===== src/rtl/pipe_pkg.sv =====
// Shared types and helpers for the elastic pipeline slice.
package pipe_pkg;

  typedef enum logic [1:0] {
    ST_EMPTY,
    ST_ONE,
    ST_FULL
  } skid_st_e;

  function automatic int unsigned occ_w(input int unsigned depth);
    return $clog2(2 * depth + 1);
  endfunction

endpackage


===== src/rtl/pipe_skid_stage.sv =====
// One two-entry skid stage: main register drives the output, skid absorbs the
// beat accepted while downstream stalls. Ready depends only on local state.
module pipe_skid_stage
  import pipe_pkg::*;
#(
  parameter int unsigned WIDTH      = 33,
  parameter bit          CLEAR_DATA = 1'b0
) (
  input  logic             clk,
  input  logic             reset,
  input  logic             flush,
  input  logic             in_valid,
  output logic             in_ready,
  input  logic [WIDTH-1:0] in_data,
  output logic             out_valid,
  input  logic             out_ready,
  output logic [WIDTH-1:0] out_data
);

  skid_st_e         state;
  skid_st_e         state_nxt;
  logic [WIDTH-1:0] main_q;
  logic [WIDTH-1:0] skid_q;
  logic             accept;
  logic             drain;

  assign accept    = in_valid && in_ready && !flush;
  assign drain     = out_valid && out_ready;
  assign out_valid = (state != ST_EMPTY);
  assign out_data  = main_q;

  always_comb begin
    state_nxt = state;
    case (state)
      ST_EMPTY: if (accept) state_nxt = ST_ONE;
      ST_ONE: begin
        if (accept && !drain)      state_nxt = ST_FULL;
        else if (drain && !accept) state_nxt = ST_EMPTY;
      end
      ST_FULL:  if (drain) state_nxt = ST_ONE;
      default:  state_nxt = ST_EMPTY;
    endcase
  end

  // in_ready is a flop loaded with the decode of the next state, so upstream
  // never sees a combinational path from out_ready.
  always_ff @(posedge clk) begin
    if (reset || flush) begin
      state    <= ST_EMPTY;
      in_ready <= 1'b1;
    end else begin
      state    <= state_nxt;
      in_ready <= (state_nxt != ST_FULL);
    end
  end

  always_ff @(posedge clk) begin
    if (CLEAR_DATA && (reset || flush)) begin
      main_q <= '0;
      skid_q <= '0;
    end else begin
      case (state)
        ST_EMPTY: if (accept) main_q <= in_data;
        ST_ONE: begin
          if (accept && drain) main_q <= in_data;
          else if (accept)     skid_q <= in_data;
        end
        ST_FULL:  if (drain) main_q <= skid_q;
        default: ;
      endcase
    end
  end

endmodule


===== src/rtl/pipe_elastic.sv =====
// DEPTH cascaded skid stages with valid/ready, flush and a held-beat counter;
// drop-in replacement for the fixed inter-stage pipeline registers.
module pipe_elastic
  import pipe_pkg::*;
#(
  parameter int unsigned WIDTH      = 33,
  parameter int unsigned DEPTH      = 1,
  parameter bit          CLEAR_DATA = 1'b0
) (
  input  logic                      clk,
  input  logic                      reset,
  input  logic                      flush,
  input  logic                      in_valid,
  output logic                      in_ready,
  input  logic [WIDTH-1:0]          in_data,
  output logic                      out_valid,
  input  logic                      out_ready,
  output logic [WIDTH-1:0]          out_data,
  output logic [occ_w(DEPTH)-1:0]   occupancy
);

  localparam int unsigned OW = occ_w(DEPTH);

  logic [DEPTH:0]   valid_c;
  logic [DEPTH:0]   ready_c;
  logic [WIDTH-1:0] data_c [DEPTH+1];
  logic             in_xfer;
  logic             out_xfer;

  assign valid_c[0]     = in_valid;
  assign data_c[0]      = in_data;
  assign in_ready       = ready_c[0];
  assign out_valid      = valid_c[DEPTH];
  assign out_data       = data_c[DEPTH];
  assign ready_c[DEPTH] = out_ready;

  for (genvar k = 0; k < DEPTH; k++) begin : g_stage
    pipe_skid_stage #(
      .WIDTH      (WIDTH),
      .CLEAR_DATA (CLEAR_DATA)
    ) u_stage (
      .clk       (clk),
      .reset     (reset),
      .flush     (flush),
      .in_valid  (valid_c[k]),
      .in_ready  (ready_c[k]),
      .in_data   (data_c[k]),
      .out_valid (valid_c[k+1]),
      .out_ready (ready_c[k+1]),
      .out_data  (data_c[k+1])
    );
  end

  assign in_xfer  = in_valid && in_ready && !flush;
  assign out_xfer = out_valid && out_ready;

  always_ff @(posedge clk) begin
    if (reset || flush) begin
      occupancy <= '0;
    end else if (in_xfer && !out_xfer) begin
      occupancy <= occupancy + OW'(1);
    end else if (out_xfer && !in_xfer) begin
      occupancy <= occupancy - OW'(1);
    end
  end

  occ_bound: assert property (@(posedge clk) disable iff (reset)
    32'(occupancy) <= 2 * DEPTH);

  data_hold: assert property (@(posedge clk) disable iff (reset || flush)
    (out_valid && !out_ready) |=> (out_valid && $stable(out_data)));

endmodule


===== config.mk =====
export PLATFORM = asap7
export DESIGN_NAME = pipe_elastic
export DESIGN_NICKNAME = d
export VERILOG_FILES = /design/src/rtl/pipe_pkg.sv /design/src/rtl/pipe_skid_stage.sv /design/src/rtl/pipe_elastic.sv
export SDC_FILE = /design/constraint.sdc
export NUM_CORES = 1
export LEC_CHECK = 0
export ABC_AREA = 1
export BUFFER_PORTS_ARGS = -buffer_cell BUFx2_ASAP7_75t_R
export CORE_MARGIN = 2
export CORE_UTILIZATION = 41
export CORNER = TC
export CTS_BUF_LIST = BUFx2_ASAP7_75t_R
export DETAILED_ROUTE_END_ITERATION = 10
export PLACE_DENSITY = 0.72
export SLEW_MARGIN = 10
export SYNTH_ARGS = -nofsm -noshare
export SYNTH_HDL_FRONTEND = slang
export SYNTH_SLANG_ARGS = --single-unit

===== constraint.sdc =====
# times in ps, capacitances in fF
create_clock -name clk -period 510 [get_ports clk]
set_input_delay 0 -clock clk [delete_from_list [all_inputs] [get_ports clk]]
set_output_delay 0 -clock clk [all_outputs]
set_load 2 [all_outputs]

### Word level (Yosys, flattened, before mapping)

Cells that the tools add are included.

| operators by class | value |
|---|---|
| eq/ne operators | 6 |
| bitwise logic cells | 1 |
| reductions and logical operators | 16 |
| mux-type cells | 11 |
| add/sub/neg operators | 2 |

Operator list:

| cell | count |
|---|---|
| 33-bit two-way mux | 3 |
| 33-bit one-hot mux with 3 select lines | 1 |
| 2-bit two-way mux | 6 |
| 1-bit logical AND | 6 |
| 2-bit != test (second input constant) | 3 |
| 2-bit one-hot mux with 3 select lines | 1 |
| 4-bit AND reduction | 1 |
| 2-bit nonzero test | 2 |
| 1-bit zero test | 3 |
| 3-bit AND reduction | 1 |
| 3-bit nonzero test | 1 |
| 2-bit by 1-bit adder with 2-bit output (second input constant) | 1 |
| 2-bit by 1-bit == test with 1-bit output (second input constant) | 1 |
| 2-bit == test (second input constant) | 1 |
| 2-bit zero test | 1 |
| 2-bit by 1-bit != test with 1-bit output (second input constant) | 1 |
| 2-bit by 1-bit subtractor with 2-bit output (second input constant) | 1 |
| 1-bit logical OR | 1 |
| 1-bit inverter | 1 |

| storage, ports and cells | value |
|---|---|
| output and inout bits | 37 |
| logic and storage cells | 41 |
| flip-flop bits (word level) | 71 |
| bits of input ports | 38 |

### Logic depth before layout (Yosys ltp)

Gate-level depths: netlist of the first run.

| logic depth | value |
|---|---|
| depth in word-level cells | 8 |
| mapped depth | 8 |
| depth with buffers taken out | 6 |

### Hierarchy

From an unflattened synthesis of the first run, not the netlist that was laid out.

| second synthesis, totals | value |
|---|---|
| cells, all modules | 453 |
| area, all modules | 60.653 sq um |

By module, submodules not included:

| module | cells an instance | area each (sq um) | sequential area each (sq um) | times used |
|---|---|---|---|---|
| pipe_skid_stage | 429 | 57.504 | 20.120 | 1 |
| pipe_elastic | 24 | 3.149 | 0.583 | 1 |

### Worst setup path before layout of the first run

Ideal clock, no wire load.

| timing | value |
|---|---|
| path kind | reg2reg |
| from | register g_stage[0].u_stage.state[0] |
| to | register g_stage[0].u_stage.main_q[13] |
| library setup time | 20.9 ps |
| cell stages (with the launch flop) | 7 |
| arrival | 212.7 ps |
| required time | 489.1 ps |
| setup slack | 276.4 ps |
| cells stage by stage | DFFHQNx1 > INVx2 > NOR2x1 > BUFx2 > BUFx2 > AO21x1 > AOI21x1 |

| on the way | value |
|---|---|
| longest elaborated chain between the ends | 5 |
| elaborated cells on any way between the ends | 12 |
| those cells by class | eq/ne: 5; mux: 1; reduce/logical: 6 |

Ends and longest elaborated chain:

| item | RTL line | source |
|---|---|---|
| from (decl) | pipe_skid_stage.sv:20 | `skid_st_e state;` |
| from (signal assigned) | pipe_skid_stage.sv:52 | `state <= state_nxt;` |
| 2-bit nonzero test | pipe_skid_stage.sv:29 | `assign out_valid = (state != ST_EMPTY);` |
| 1-bit logical AND | pipe_skid_stage.sv:28 | `assign drain = out_valid && out_ready;` |
| 1-bit logical AND | pipe_skid_stage.sv:65 | `if (accept && drain) main_q <= in_data;` |
| 2-bit by 1-bit != test with 1-bit output (no source line) | n/a |  |
| 4-bit AND reduction (no source line) | n/a |  |
| to (signal assigned) | pipe_skid_stage.sv:63 | `ST_EMPTY: if (accept) main_q <= in_data;` |
| to (signal assigned) | pipe_skid_stage.sv:65 |  |
| to (signal assigned) | pipe_skid_stage.sv:68 | `ST_FULL: if (drain) main_q <= skid_q;` |
| to (decl) | pipe_skid_stage.sv:22 | `logic [WIDTH-1:0] main_q;` |

Parallel ways exist; a longest one is shown, timed or not.
A chain may end at the register's enable or synchronous reset.

### Final worst setup path of the first run

| timing | value |
|---|---|
| from | register g_stage[0].u_stage.state[0] |
| to | register g_stage[0].u_stage.skid_q[4] |

| on the way | value |
|---|---|
| longest elaborated chain between the ends | 5 |
| elaborated cells on any way between the ends | 6 |
| those cells by class | eq/ne: 1; bitwise: 1; reduce/logical: 4 |

Ends and longest elaborated chain:

| item | RTL line | source |
|---|---|---|
| 2-bit nonzero test | pipe_skid_stage.sv:29 |  |
| 1-bit logical AND | pipe_skid_stage.sv:28 |  |
| 1-bit logical AND | pipe_skid_stage.sv:65 |  |
| 1-bit inverter (no source line) | n/a |  |
| 3-bit AND reduction (no source line) * | n/a |  |
| to (signal assigned) | pipe_skid_stage.sv:66 | `else if (accept) skid_q <= in_data;` |
| to (decl) | pipe_skid_stage.sv:23 | `logic [WIDTH-1:0] skid_q;` |

Mark *: on every way between the ends. The rest lies on a longest branch, timed or not.

==> summary.md, run 1 <==
| Metric | Value |
|---|---|
| Status | finished, final reports clean |
| Unrepaired setup endpoints after global routing | false |
| CORE AREA | around 110 sq um |
| Gate count after technology mapping | approximately 360 |
| Pwr Density | ~6300 nW/um^2 |
| First-pass GRT wire length | 1.40 mm |
| Register Area | 20.7 sq um |
| Origin of the critical flop-to-flop path | g_stage[0].u_stage.state[0] |
| Critical-path maximum fanout | 40 |
| CTS sink cnt | 71 |
| R2r setup slk | roughly 180 ps |
| H-tree depth | 3 |
| Final Max Slew Viols | 0 |
| Post-Place Cells | a little under 500 |
| DRC viols | 0 |
| Crit path arrival time | around 370 ps |
| Multi-input gate area | ~23 sq um |
| Routability congestion estimate | 0.531 |
| Cell row count | 39 |
| Syn Nets | 400 |
| Initial Util | ~42% |
| Fillers | approximately 560 |
| Max Clock Skew | approximately 5.9 ps |
| Routed Antenna Nets | 0 |
| IO Pins | 75 |
| CP cell instances | AOI21x1 > INVx3 > NAND3x2 > BUFx3 > NOR2x1 > BUFx2 > AOI21x1 |
| Via count | ~3.4k |
| Nets | 592 |
| Worst rel slew slack | about a quarter |
| Setup ws final | 185 ps |
| Synth Warn # | 1 |
| Postcts setup bufs | 0 |
| Layout Cells excl Fill | 636 |
| 1st-iter DRT viols | 80 |
| Dpl ws | 214 ps |
| Total CTS buffers | 9 |
| Synthesis-stage register bit count | 71 |
| Fin. Hold Viols | 0 |
| Max Fclk | between 3 and 4 GHz |
| # setup viols final | 0 |
| Max-cap violations | 0 |
| Worst-Skew Late Latency | 63 ps |
| Vias in the first global route | around 3.3k |
| TritonCTS clock tree | done |
| Max Root-Sink Buffers | 2 |
| # port buffers | 74 |
| Die Area | 218 sq um |
| GRT Total Usage | ~4.9% |
| CTS root buf | BUFx2 |
| LEAKAGE | around 0.052 uW |
| Worst-margin pin slew | 242 ps |
| Area grow syn2layout | 33.7% |
| Die W | 14.8 microns |
| Peak supply drop | roughly 2.6 mV |
| Min-delay src | in_data[13] |
| Post-Route Setup TNS | 0 ps |
| Worst Reg-to-Reg Cells | 7 |
| Drt wl/cell | 1.35 microns |
| Post-synthesis sequential area ratio | between 40% and 50% |
| Pin count of the biggest net entering global routing | 68 |
| Mapped Area | around 48 sq um |
| Grt total ovfl | 0 |
| Minimum clock period | between 300 and 400 ps |
| Hpwl dp | 589 microns |
| Hold path depth | 6 |
| CTS clk-pin slew, worst paths | 34 ps |
| Worst EP required | 556 ps |
| Antenna cell count | 0 |
| Vias/cell | 5.35 |
| Hold path endpoint | g_stage[0].u_stage.skid_q[13] |
| Reg-to-reg endpoint | g_stage[0].u_stage.skid_q[4] |
| Syn Area/Cell | 0.131 sq um |
| CP max stage delay | about 74 ps |
| HP Class | in -> reg |
| Die Ht | 14.8 microns |
| Critical Path Source Type | flip-flop |
| Number of distinct library cells after synthesis | 21 |
| Cell repeated most along the worst path | AOI21x1 |
| Post-Route WL | 859 microns |
| Drt first pass iters | 2 |
| Share of cells above drive strength 1 | about 41% |
| Slowest CP cell | DFFHQNx1 |
| Crit share post-route | approximately 64% |
| Setup crit end kind | flip-flop |
| Crit path kind | reg -> reg |
## power breakdown
| part | internal (uW) | leakage (uW) | switching (uW) |
|---|---|---|---|
| sequential | 209 | 0.0160 | 15.7 |
| combinational | 46.6 | 0.0351 | 48.7 |
| clock | 24.8 | 0.000972 | 53.3 |
| total | 280 | 0.0521 | 118 |
## how the worst max path moves through the flow
stage | start | endpoint | cells after the start
2_1_floorplan | g_stage[0].u_stage.state[0] | g_stage[0].u_stage.out_data[13] | 6
3_5_place_dp | g_stage[0].u_stage.state[0] | g_stage[0].u_stage.skid_q[5] | 6
5_1_grt | g_stage[0].u_stage.state[0] | g_stage[0].u_stage.skid_q[4] | 7
3_3_place_gp | g_stage[0].u_stage.state[0] | g_stage[0].u_stage.skid_q[3] | 6
6_report | g_stage[0].u_stage.state[0] | g_stage[0].u_stage.skid_q[4] | 7
4_1_cts | g_stage[0].u_stage.state[0] | g_stage[0].u_stage.skid_q[11] | 7
## metal layers
layer	up-vias	track usage [%]	wire [microns]
M1	1522	-	-
M3	116	9.87	424
M6	0	0	0
M5	0	2.41	61
M2	1709	9.34	311
M4	57	2.49	61
M7	-	0	0
## critical path, delay by kind of cell (launching register included)
family,cells,cell delay (ps)
buffers and inverters,3,117
flip-flops,1,74
AO/OA/AOI/OAI,2,51
AND/OR/NAND/NOR,2,45
## sequential cells by signal (all words and copies together) (netlist names)
| signal | cells |
|---|---|
| g_stage.u_stage.out_data | 33 |
| g_stage.u_stage.state | 2 |
| g_stage.u_stage.in_ready | 1 |
| g_stage.u_stage.skid_q | 33 |
| occupancy | 2 |
## cells by family (layout without fill, tap and decap cells)
logic type      after synthesis  count (layout)  synth area share (%)
buf+inv                      65             261                  8.73
simple gates                115             115                  22.5
xor+xnor                      2               2                 0.674
compound gates              109             109                  24.6
flops                        71              71                  43.5
## cell type report
type / instances / area share [%]
Multi-Input combinational cell: 226 / 35.7
Sequential cell: 71 / 32.6
Timing Repair Buffer: 202 / 23.3
Tap cell: 78 / 3.58
Inverter: 44 / 3.16
Clock buffer: 12 / 1.38
Clock inverter: 3 / 0.275
## synth_stat cells
cell type | n | area [sq um]
OAI21x1 | 2 | 0.233
DFFHQNx1 | 71 | 20.7
XNOR2x2 | 1 | 0.160
INVx3 | 1 | 0.0729
AOI21x1 | 71 | 8.28
BUFx6f | 6 | 0.875
BUFx2 | 9 | 0.656
OR2x2 | 1 | 0.0875
AO21x2 | 1 | 0.102
BUFx4f | 3 | 0.350
NAND3x1 | 4 | 0.642
BUFx3 | 3 | 0.262
NAND3x2 | 1 | 0.292
NAND2x1 | 6 | 0.525
INVx1 | 39 | 1.71
INVx2 | 4 | 0.233
OA21x2 | 1 | 0.102
NOR2x1 | 101 | 8.84
AO21x1 | 34 | 2.97
XOR2x2 | 1 | 0.160
NOR3x1 | 2 | 0.321
## timing repair
item	4_1_cts	5_1_grt
hold endpoints to repair	71	24
resized for setup	0	0
hold buffers	103	21
## layout by cell type (no fill, tap or decap)
cell type	n
INVx3	1
BUFx2	210
NAND3x2	1
DFFHQNx1	71
AO21x1	34
BUFx3	3
OAI21x1	2
NAND2x1	6
XOR2x2	1
NOR2x1	101
XNOR2x2	1
INVx1	39
OR2x2	1
NAND3x1	4
AOI21x1	71
OA21x2	1
BUFx6f	1
AO21x2	1
NOR3x1	2
INVx2	7
## stage by stage
stage               cell area (sq um)  power [uW]  hold WS (ps)  utilization [%]
floorplan                        47.6         291          6.11                -
global placement                 53.5         314          26.6             47.5
detailed placement               53.5         316          27.2             47.5
CTS                              62.1         399         -23.1             55.1
global route                     63.6         412        0.0541             56.5
finish                           63.6         398          3.93             56.5
Power figures use the tool's default switching activity.
==> inputs of run 2 (changes only) <==
PLACE_DENSITY = 0.74   (was 0.72)
clock period = 267 ps   (was 510 ps; I/O delays follow)
==> summary.md, run 2 (same netlist as run 1, synthesis figures left out) <==
| Metric | Value |
|---|---|
| First-pass GRT wire length | 1.48 mm |
| Worst EP required | 316 ps |
| CORE AREA | 113 sq um |
| HP Class | in -> reg |
| Antenna cell count | 0 |
| Worst-margin pin slew | 112 ps |
| DRC viols | 0 |
| TritonCTS clock tree | done |
| Layout Cells excl Fill | 663 |
| Vias in the first global route | roughly 3.4k |
| Crit share post-route | 100% |
| Via count | approximately 3.6k |
| Final design utilization | 58.9% |
| Nets | 618 |
| H-tree depth | 3 |
| Fillers | 570 |
| Max Root-Sink Buffers | 2 |
| Final Cell Area | 66.3 sq um |
| Violated checks | negative setup slack |
| Most frequent cells in the layout | BUFx2 (223), NOR2x1 (101), AOI21x1 (71), DFFHQNx1 (71), INVx1 (39) |
| Setup crit end kind | flip-flop |
| Die W | 14.8 microns |
| # setup viols final | 3 |
| GRT Total Usage | under 10% |
| LEAKAGE | ~0.055 uW |
| Area grow syn2layout | 39.4% |
| Routability congestion estimate | ~0.52 |
| Critical Path Source Type | flip-flop |
| Vias/cell | 5.46 |
| Worst rel slew slack | 65.1% |
| Initial Util | 42.3% |
| Pin count of the biggest net entering global routing | 68 |
| Max Fclk | 3.73 GHz |
| Setup ws final | -0.908 ps |
| Area after DPL | 54.6 sq um |
| Status | finished with violations |
| Drt first pass iters | 2 |
| Critical-path maximum fanout | 40 |
| Minimum clock period | 268 ps |
| CTS clk-pin slew, worst paths | slightly below 40 ps |
| Final Max Slew Viols | 0 |
| Total CTS buffers | 9 |
| CTS sink cnt | a little over 70 |
| Max-cap violations | 0 |
| CTS root buf | BUFx2 |
| Post-Place Cells | 504 |
| Post-layout power | 789 uW |
| Share of cells above drive strength 1 | 43.6% |
| Worst-Skew Late Latency | 66 ps |
| Routed Antenna Nets | 0 |
| # port buffers | 74 |
| Post-Route WL | 924 microns |
| Crit path kind | reg -> reg |
| Grt total ovfl | 0 |
| Die Area | between 200 and 250 sq um |
| Peak supply drop | 5.12 mV |
| Pwr Density | 11900 nW/um^2 |
| Hpwl dp | 628 microns |
| Cell row count | 39 |
| Max Clock Skew | 7.25 ps |
| Die Ht | between 10 and 15 microns |
| Drt wl/cell | ~1.4 microns |
| Fin. Hold Viols | 0 |
| 1st-iter DRT viols | 44 |
| Commonest non-fill, non-tap cell in the layout | BUFx2 |
| IO Pins | 75 |
| Dpl ws | 17.8 ps |
| Crit path arrival time | around 320 ps |
[run 2: critical path, stage by stage, from the launching register on]
cell and delay (ps):
DFFHQNx1 79, INVx2 15, NOR2x1 19, NAND2x1 17, OAI21x1 15, BUFx10 36, NOR2x1 26, AOI21x1 17
[run 2: path summary, 6_finish.rpt]
kind                                               startpoint                         endpoint  slack (ps)  cells past startpoint
worst min-delay path                              in_data[31]  g_stage[0].u_stage.out_data[31]           3                      6
worst max-delay path              g_stage[0].u_stage.state[0]   g_stage[0].u_stage.out_data[8]        -0.9                      7
worst min register to register  g_stage[0].u_stage.skid_q[22]    g_stage[0].u_stage.skid_q[22]          51                      1
worst max register to register    g_stage[0].u_stage.state[0]   g_stage[0].u_stage.out_data[8]        -0.9                      7
[run 2: report_power, final]
part | switching, uW | total, uW | internal, uW
logic | 97.5 | 199 | 101
registers | 29.9 | 428 | 398
clock network | 115 | 162 | 46.5
[run 2: final cells by class]
class | instances | area, sq um | area share, %
well taps | 78 | 2.27 | 3.43
repair buffers | 228 | 17.4 | 26.3
inverters | 44 | 2.01 | 3.03
clock buffers | 10 | 0.729 | 1.10
clock inverters | 6 | 0.452 | 0.682
multi-input cells | 226 | 22.7 | 34.3
flip-flops and latches | 71 | 20.7 | 31.2
[run 2: routing by layer]
layer  track usage, %  vias to the layer above  routed length (microns)
M7                  0                        -                        0
M6                  0                        0                        0
M5               2.39                        2                       64
M4               2.39                       63                       72
M3               10.6                      149                      454
M2               10.1                     1828                      332
M1                  -                     1575                        -
[run 2: per-stage QoR]
step           hold slack, ps  TNS (ps)
3_3_place_gp             26.6         0
3_5_place_dp             27.1         0
4_1_cts                 -18.9         0
5_1_grt                 0.212     -99.0
6_report                 3.44     -1.52
2_1_floorplan            6.11         0
[run 2: timing repair]
action | in CTS | in global routing
endpoints found under the hold margin | 71 | 36
resized for setup | 0 | 2
setup buffers | 0 | 4
hold buffers | 105 | 34
endpoints found under the setup margin | 0 | 16
==> inputs of run 3 (changes only) <==
MAX_ROUTING_LAYER = M5   (was unset)
==> summary.md, run 3 (same netlist as run 1, synthesis figures left out) <==
| Metric | Value |
|---|---|
| Post-Route WL | around 900 microns |
| 1st-iter DRT viols | 61 |
| IO Pins | between 70 and 80 |
| Max Fclk | 3.90 GHz |
| Routed Antenna Nets | 0 |
| Post-Place Cells | 500 |
| CTS clk-pin slew, worst paths | 33 ps |
| GRT Total Usage | under 10% |
| Most frequent cells in the layout | BUFx2 (201), NOR2x1 (101), AOI21x1 (71), DFFHQNx1 (71), INVx1 (39) |
| Origin of the critical flop-to-flop path | g_stage[0].u_stage.state[0] |
| Antenna cell count | 0 |
| CP max stage delay | 77 ps |
| Setup crit end kind | flip-flop |
| CTS sink cnt | 71 |
| Via count | about 3.5k |
| Total CTS buffers | 9 |
| Pin count of the biggest net entering global routing | around 70 |
| Die Area | ~220 sq um |
| Share of cells above drive strength 1 | 40.3% |
| Crit path arrival time | 304 ps |
| Final Max Slew Viols | 0 |
| CORE AREA | between 100 and 150 sq um |
| Die Ht | 14.8 microns |
| Grt total ovfl | 0 |
| Drt first pass iters | 2 |
| Slowest CP cell | DFFHQNx1 |
| Dpl ws | 17.4 ps |
| First-pass GRT wire length | approximately 1.5 mm |
| Fin. Hold Viols | 0 |
| # port buffers | 74 |
| Min-delay src | in_data[25] |
| Vias/cell | 5.48 |
| Routability congestion estimate | 0.562 |
| Final hold slack | 4.96 ps |
| Pwr Density | 12100 nW/um^2 |
| Layout Cells excl Fill | 631 |
| Crit share post-route | 96.0% |
| # setup viols final | 0 |
| Area grow syn2layout | 34.1% |
| Max Clock Skew | 5.96 ps |
| Nets | between 500 and 600 |
| Vias in the first global route | 3394 |
| Worst Setup SP | g_stage[0].u_stage.state[0] |
| Worst-Skew Late Latency | 63 ps |
| Commonest non-fill, non-tap cell in the layout | BUFx2 |
| Die W | 14.8 microns |
| Max-cap violations | 0 |
| Minimum clock period | approximately 260 ps |
| Worst Setup EP | g_stage[0].u_stage.out_data[32] |
| HP Class | in -> reg |
| Unrepaired setup endpoints after global routing | false |
| Final design utilization | 56.7% |
| Critical-path maximum fanout | 67 |
| Crit path buf inv count | 2 |
| Worst-margin pin slew | 101 ps |
| TritonCTS clock tree | done |
| Post-Route Setup TNS | 0 ps |
| DRC viols | 0 |
| Worst rel slew slack | 68.5% |
| Setup ws final | ~11 ps |
| H-tree depth | 3 |
| Reg-to-reg endpoint | g_stage[0].u_stage.out_data[32] |
| Critical Path Source Type | flip-flop |
| Fillers | roughly 600 |
| Worst EP required | 315 ps |
| Critical Path Stages | 6 |
| Crit path kind | reg -> reg |
| Peak supply drop | 4.88 mV |
| Max Root-Sink Buffers | 2 |
| R2r setup slk | 11 ps |
| Drt wl/cell | 1.43 microns |
| CTS root buf | BUFx2 |
| Status | finished, final reports clean |
| Cell row count | 39 |
| CP cell instances | INVx2 > NOR2x1 > BUFx10 > NOR2x1 > AO21x1 > AOI21x1 |
| CP top delay family | flip-flops |
| Cell repeated most along the worst path | NOR2x1 |
| Initial Util | 42.3% |
| Worst Reg-to-Reg Cells | 6 |
| LEAKAGE | 0.0519 uW |
| Hpwl dp | ~620 microns |
run 3: cell count changes in the layout (fill, tap and decap cells not counted), sizes merged:
cell / before / now
BUF: 238 / 210
INV: 50 / 46
run 3: cell type report:
class / instances / area, sq um / area share (%)
multi-input cells: 226 / 22.7 / 35.6
flip-flops and latches: 71 / 20.7 / 32.5
repair buffers: 197 / 15.0 / 23.5
well taps: 78 / 2.27 / 3.57
inverters: 44 / 2.01 / 3.15
clock buffers: 13 / 0.948 / 1.49
clock inverters: 2 / 0.117 / 0.183
run 3: where the power goes:
| part | total, uW | internal [uW] | leakage (uW) | switching (uW) |
|---|---|---|---|---|
| Combinational | 192 | 95.8 | 0.0350 | 96.1 |
| Clock | 153 | 50.1 | 0.000989 | 103 |
| Sequential | 428 | 398 | 0.0160 | 29.9 |
| Total | 773 | 544 | 0.0519 | 229 |
run 3: how the worst min path moves through the flow:
stage                                            to  slack, ps  cells after the start
global placement       g_stage[0].u_stage.skid_q[0]         27                      3
global route        g_stage[0].u_stage.out_data[24]       -0.1                      6
floorplan              g_stage[0].u_stage.skid_q[0]          6                      2
CTS                   g_stage[0].u_stage.skid_q[10]        -14                      5
detailed placement    g_stage[0].u_stage.skid_q[30]         27                      3
finish                g_stage[0].u_stage.skid_q[25]          5                      6
run 3: worst register-to-register path, stage delays in order (launching register included):
cell	delay, ps
DFFHQNx1	77
INVx2	16
NOR2x1	19
BUFx10	45
NOR2x1	46
AO21x1	27
AOI21x1	12
run 3: stage by stage:
stage               area [sq um]  total power [uW]
global placement            54.1               602
detailed placement          54.1               604
finish                      63.8               773
global route                63.8               802
floorplan                   47.6               555
CTS                         62.7               776
run 3: routing by layer:
layer / part of all wire [%] / track usage (%) / wire length [microns]
M5: 8.1 / 3.25 / 73
M6: 0 / - / 0
M2: 38 / 10.0 / 340
M3: 48 / 10.4 / 435
M7: 0 / - / 0
M4: 6.2 / 2.03 / 56
run 3: repair_timing:
item / in CTS / in global routing
hold buffers: 104 / 10
setup buffers: 0 / 2
setup endpoints to repair: 0 / 13
resized for setup: 0 / 4
hold endpoints to repair: 71 / 10
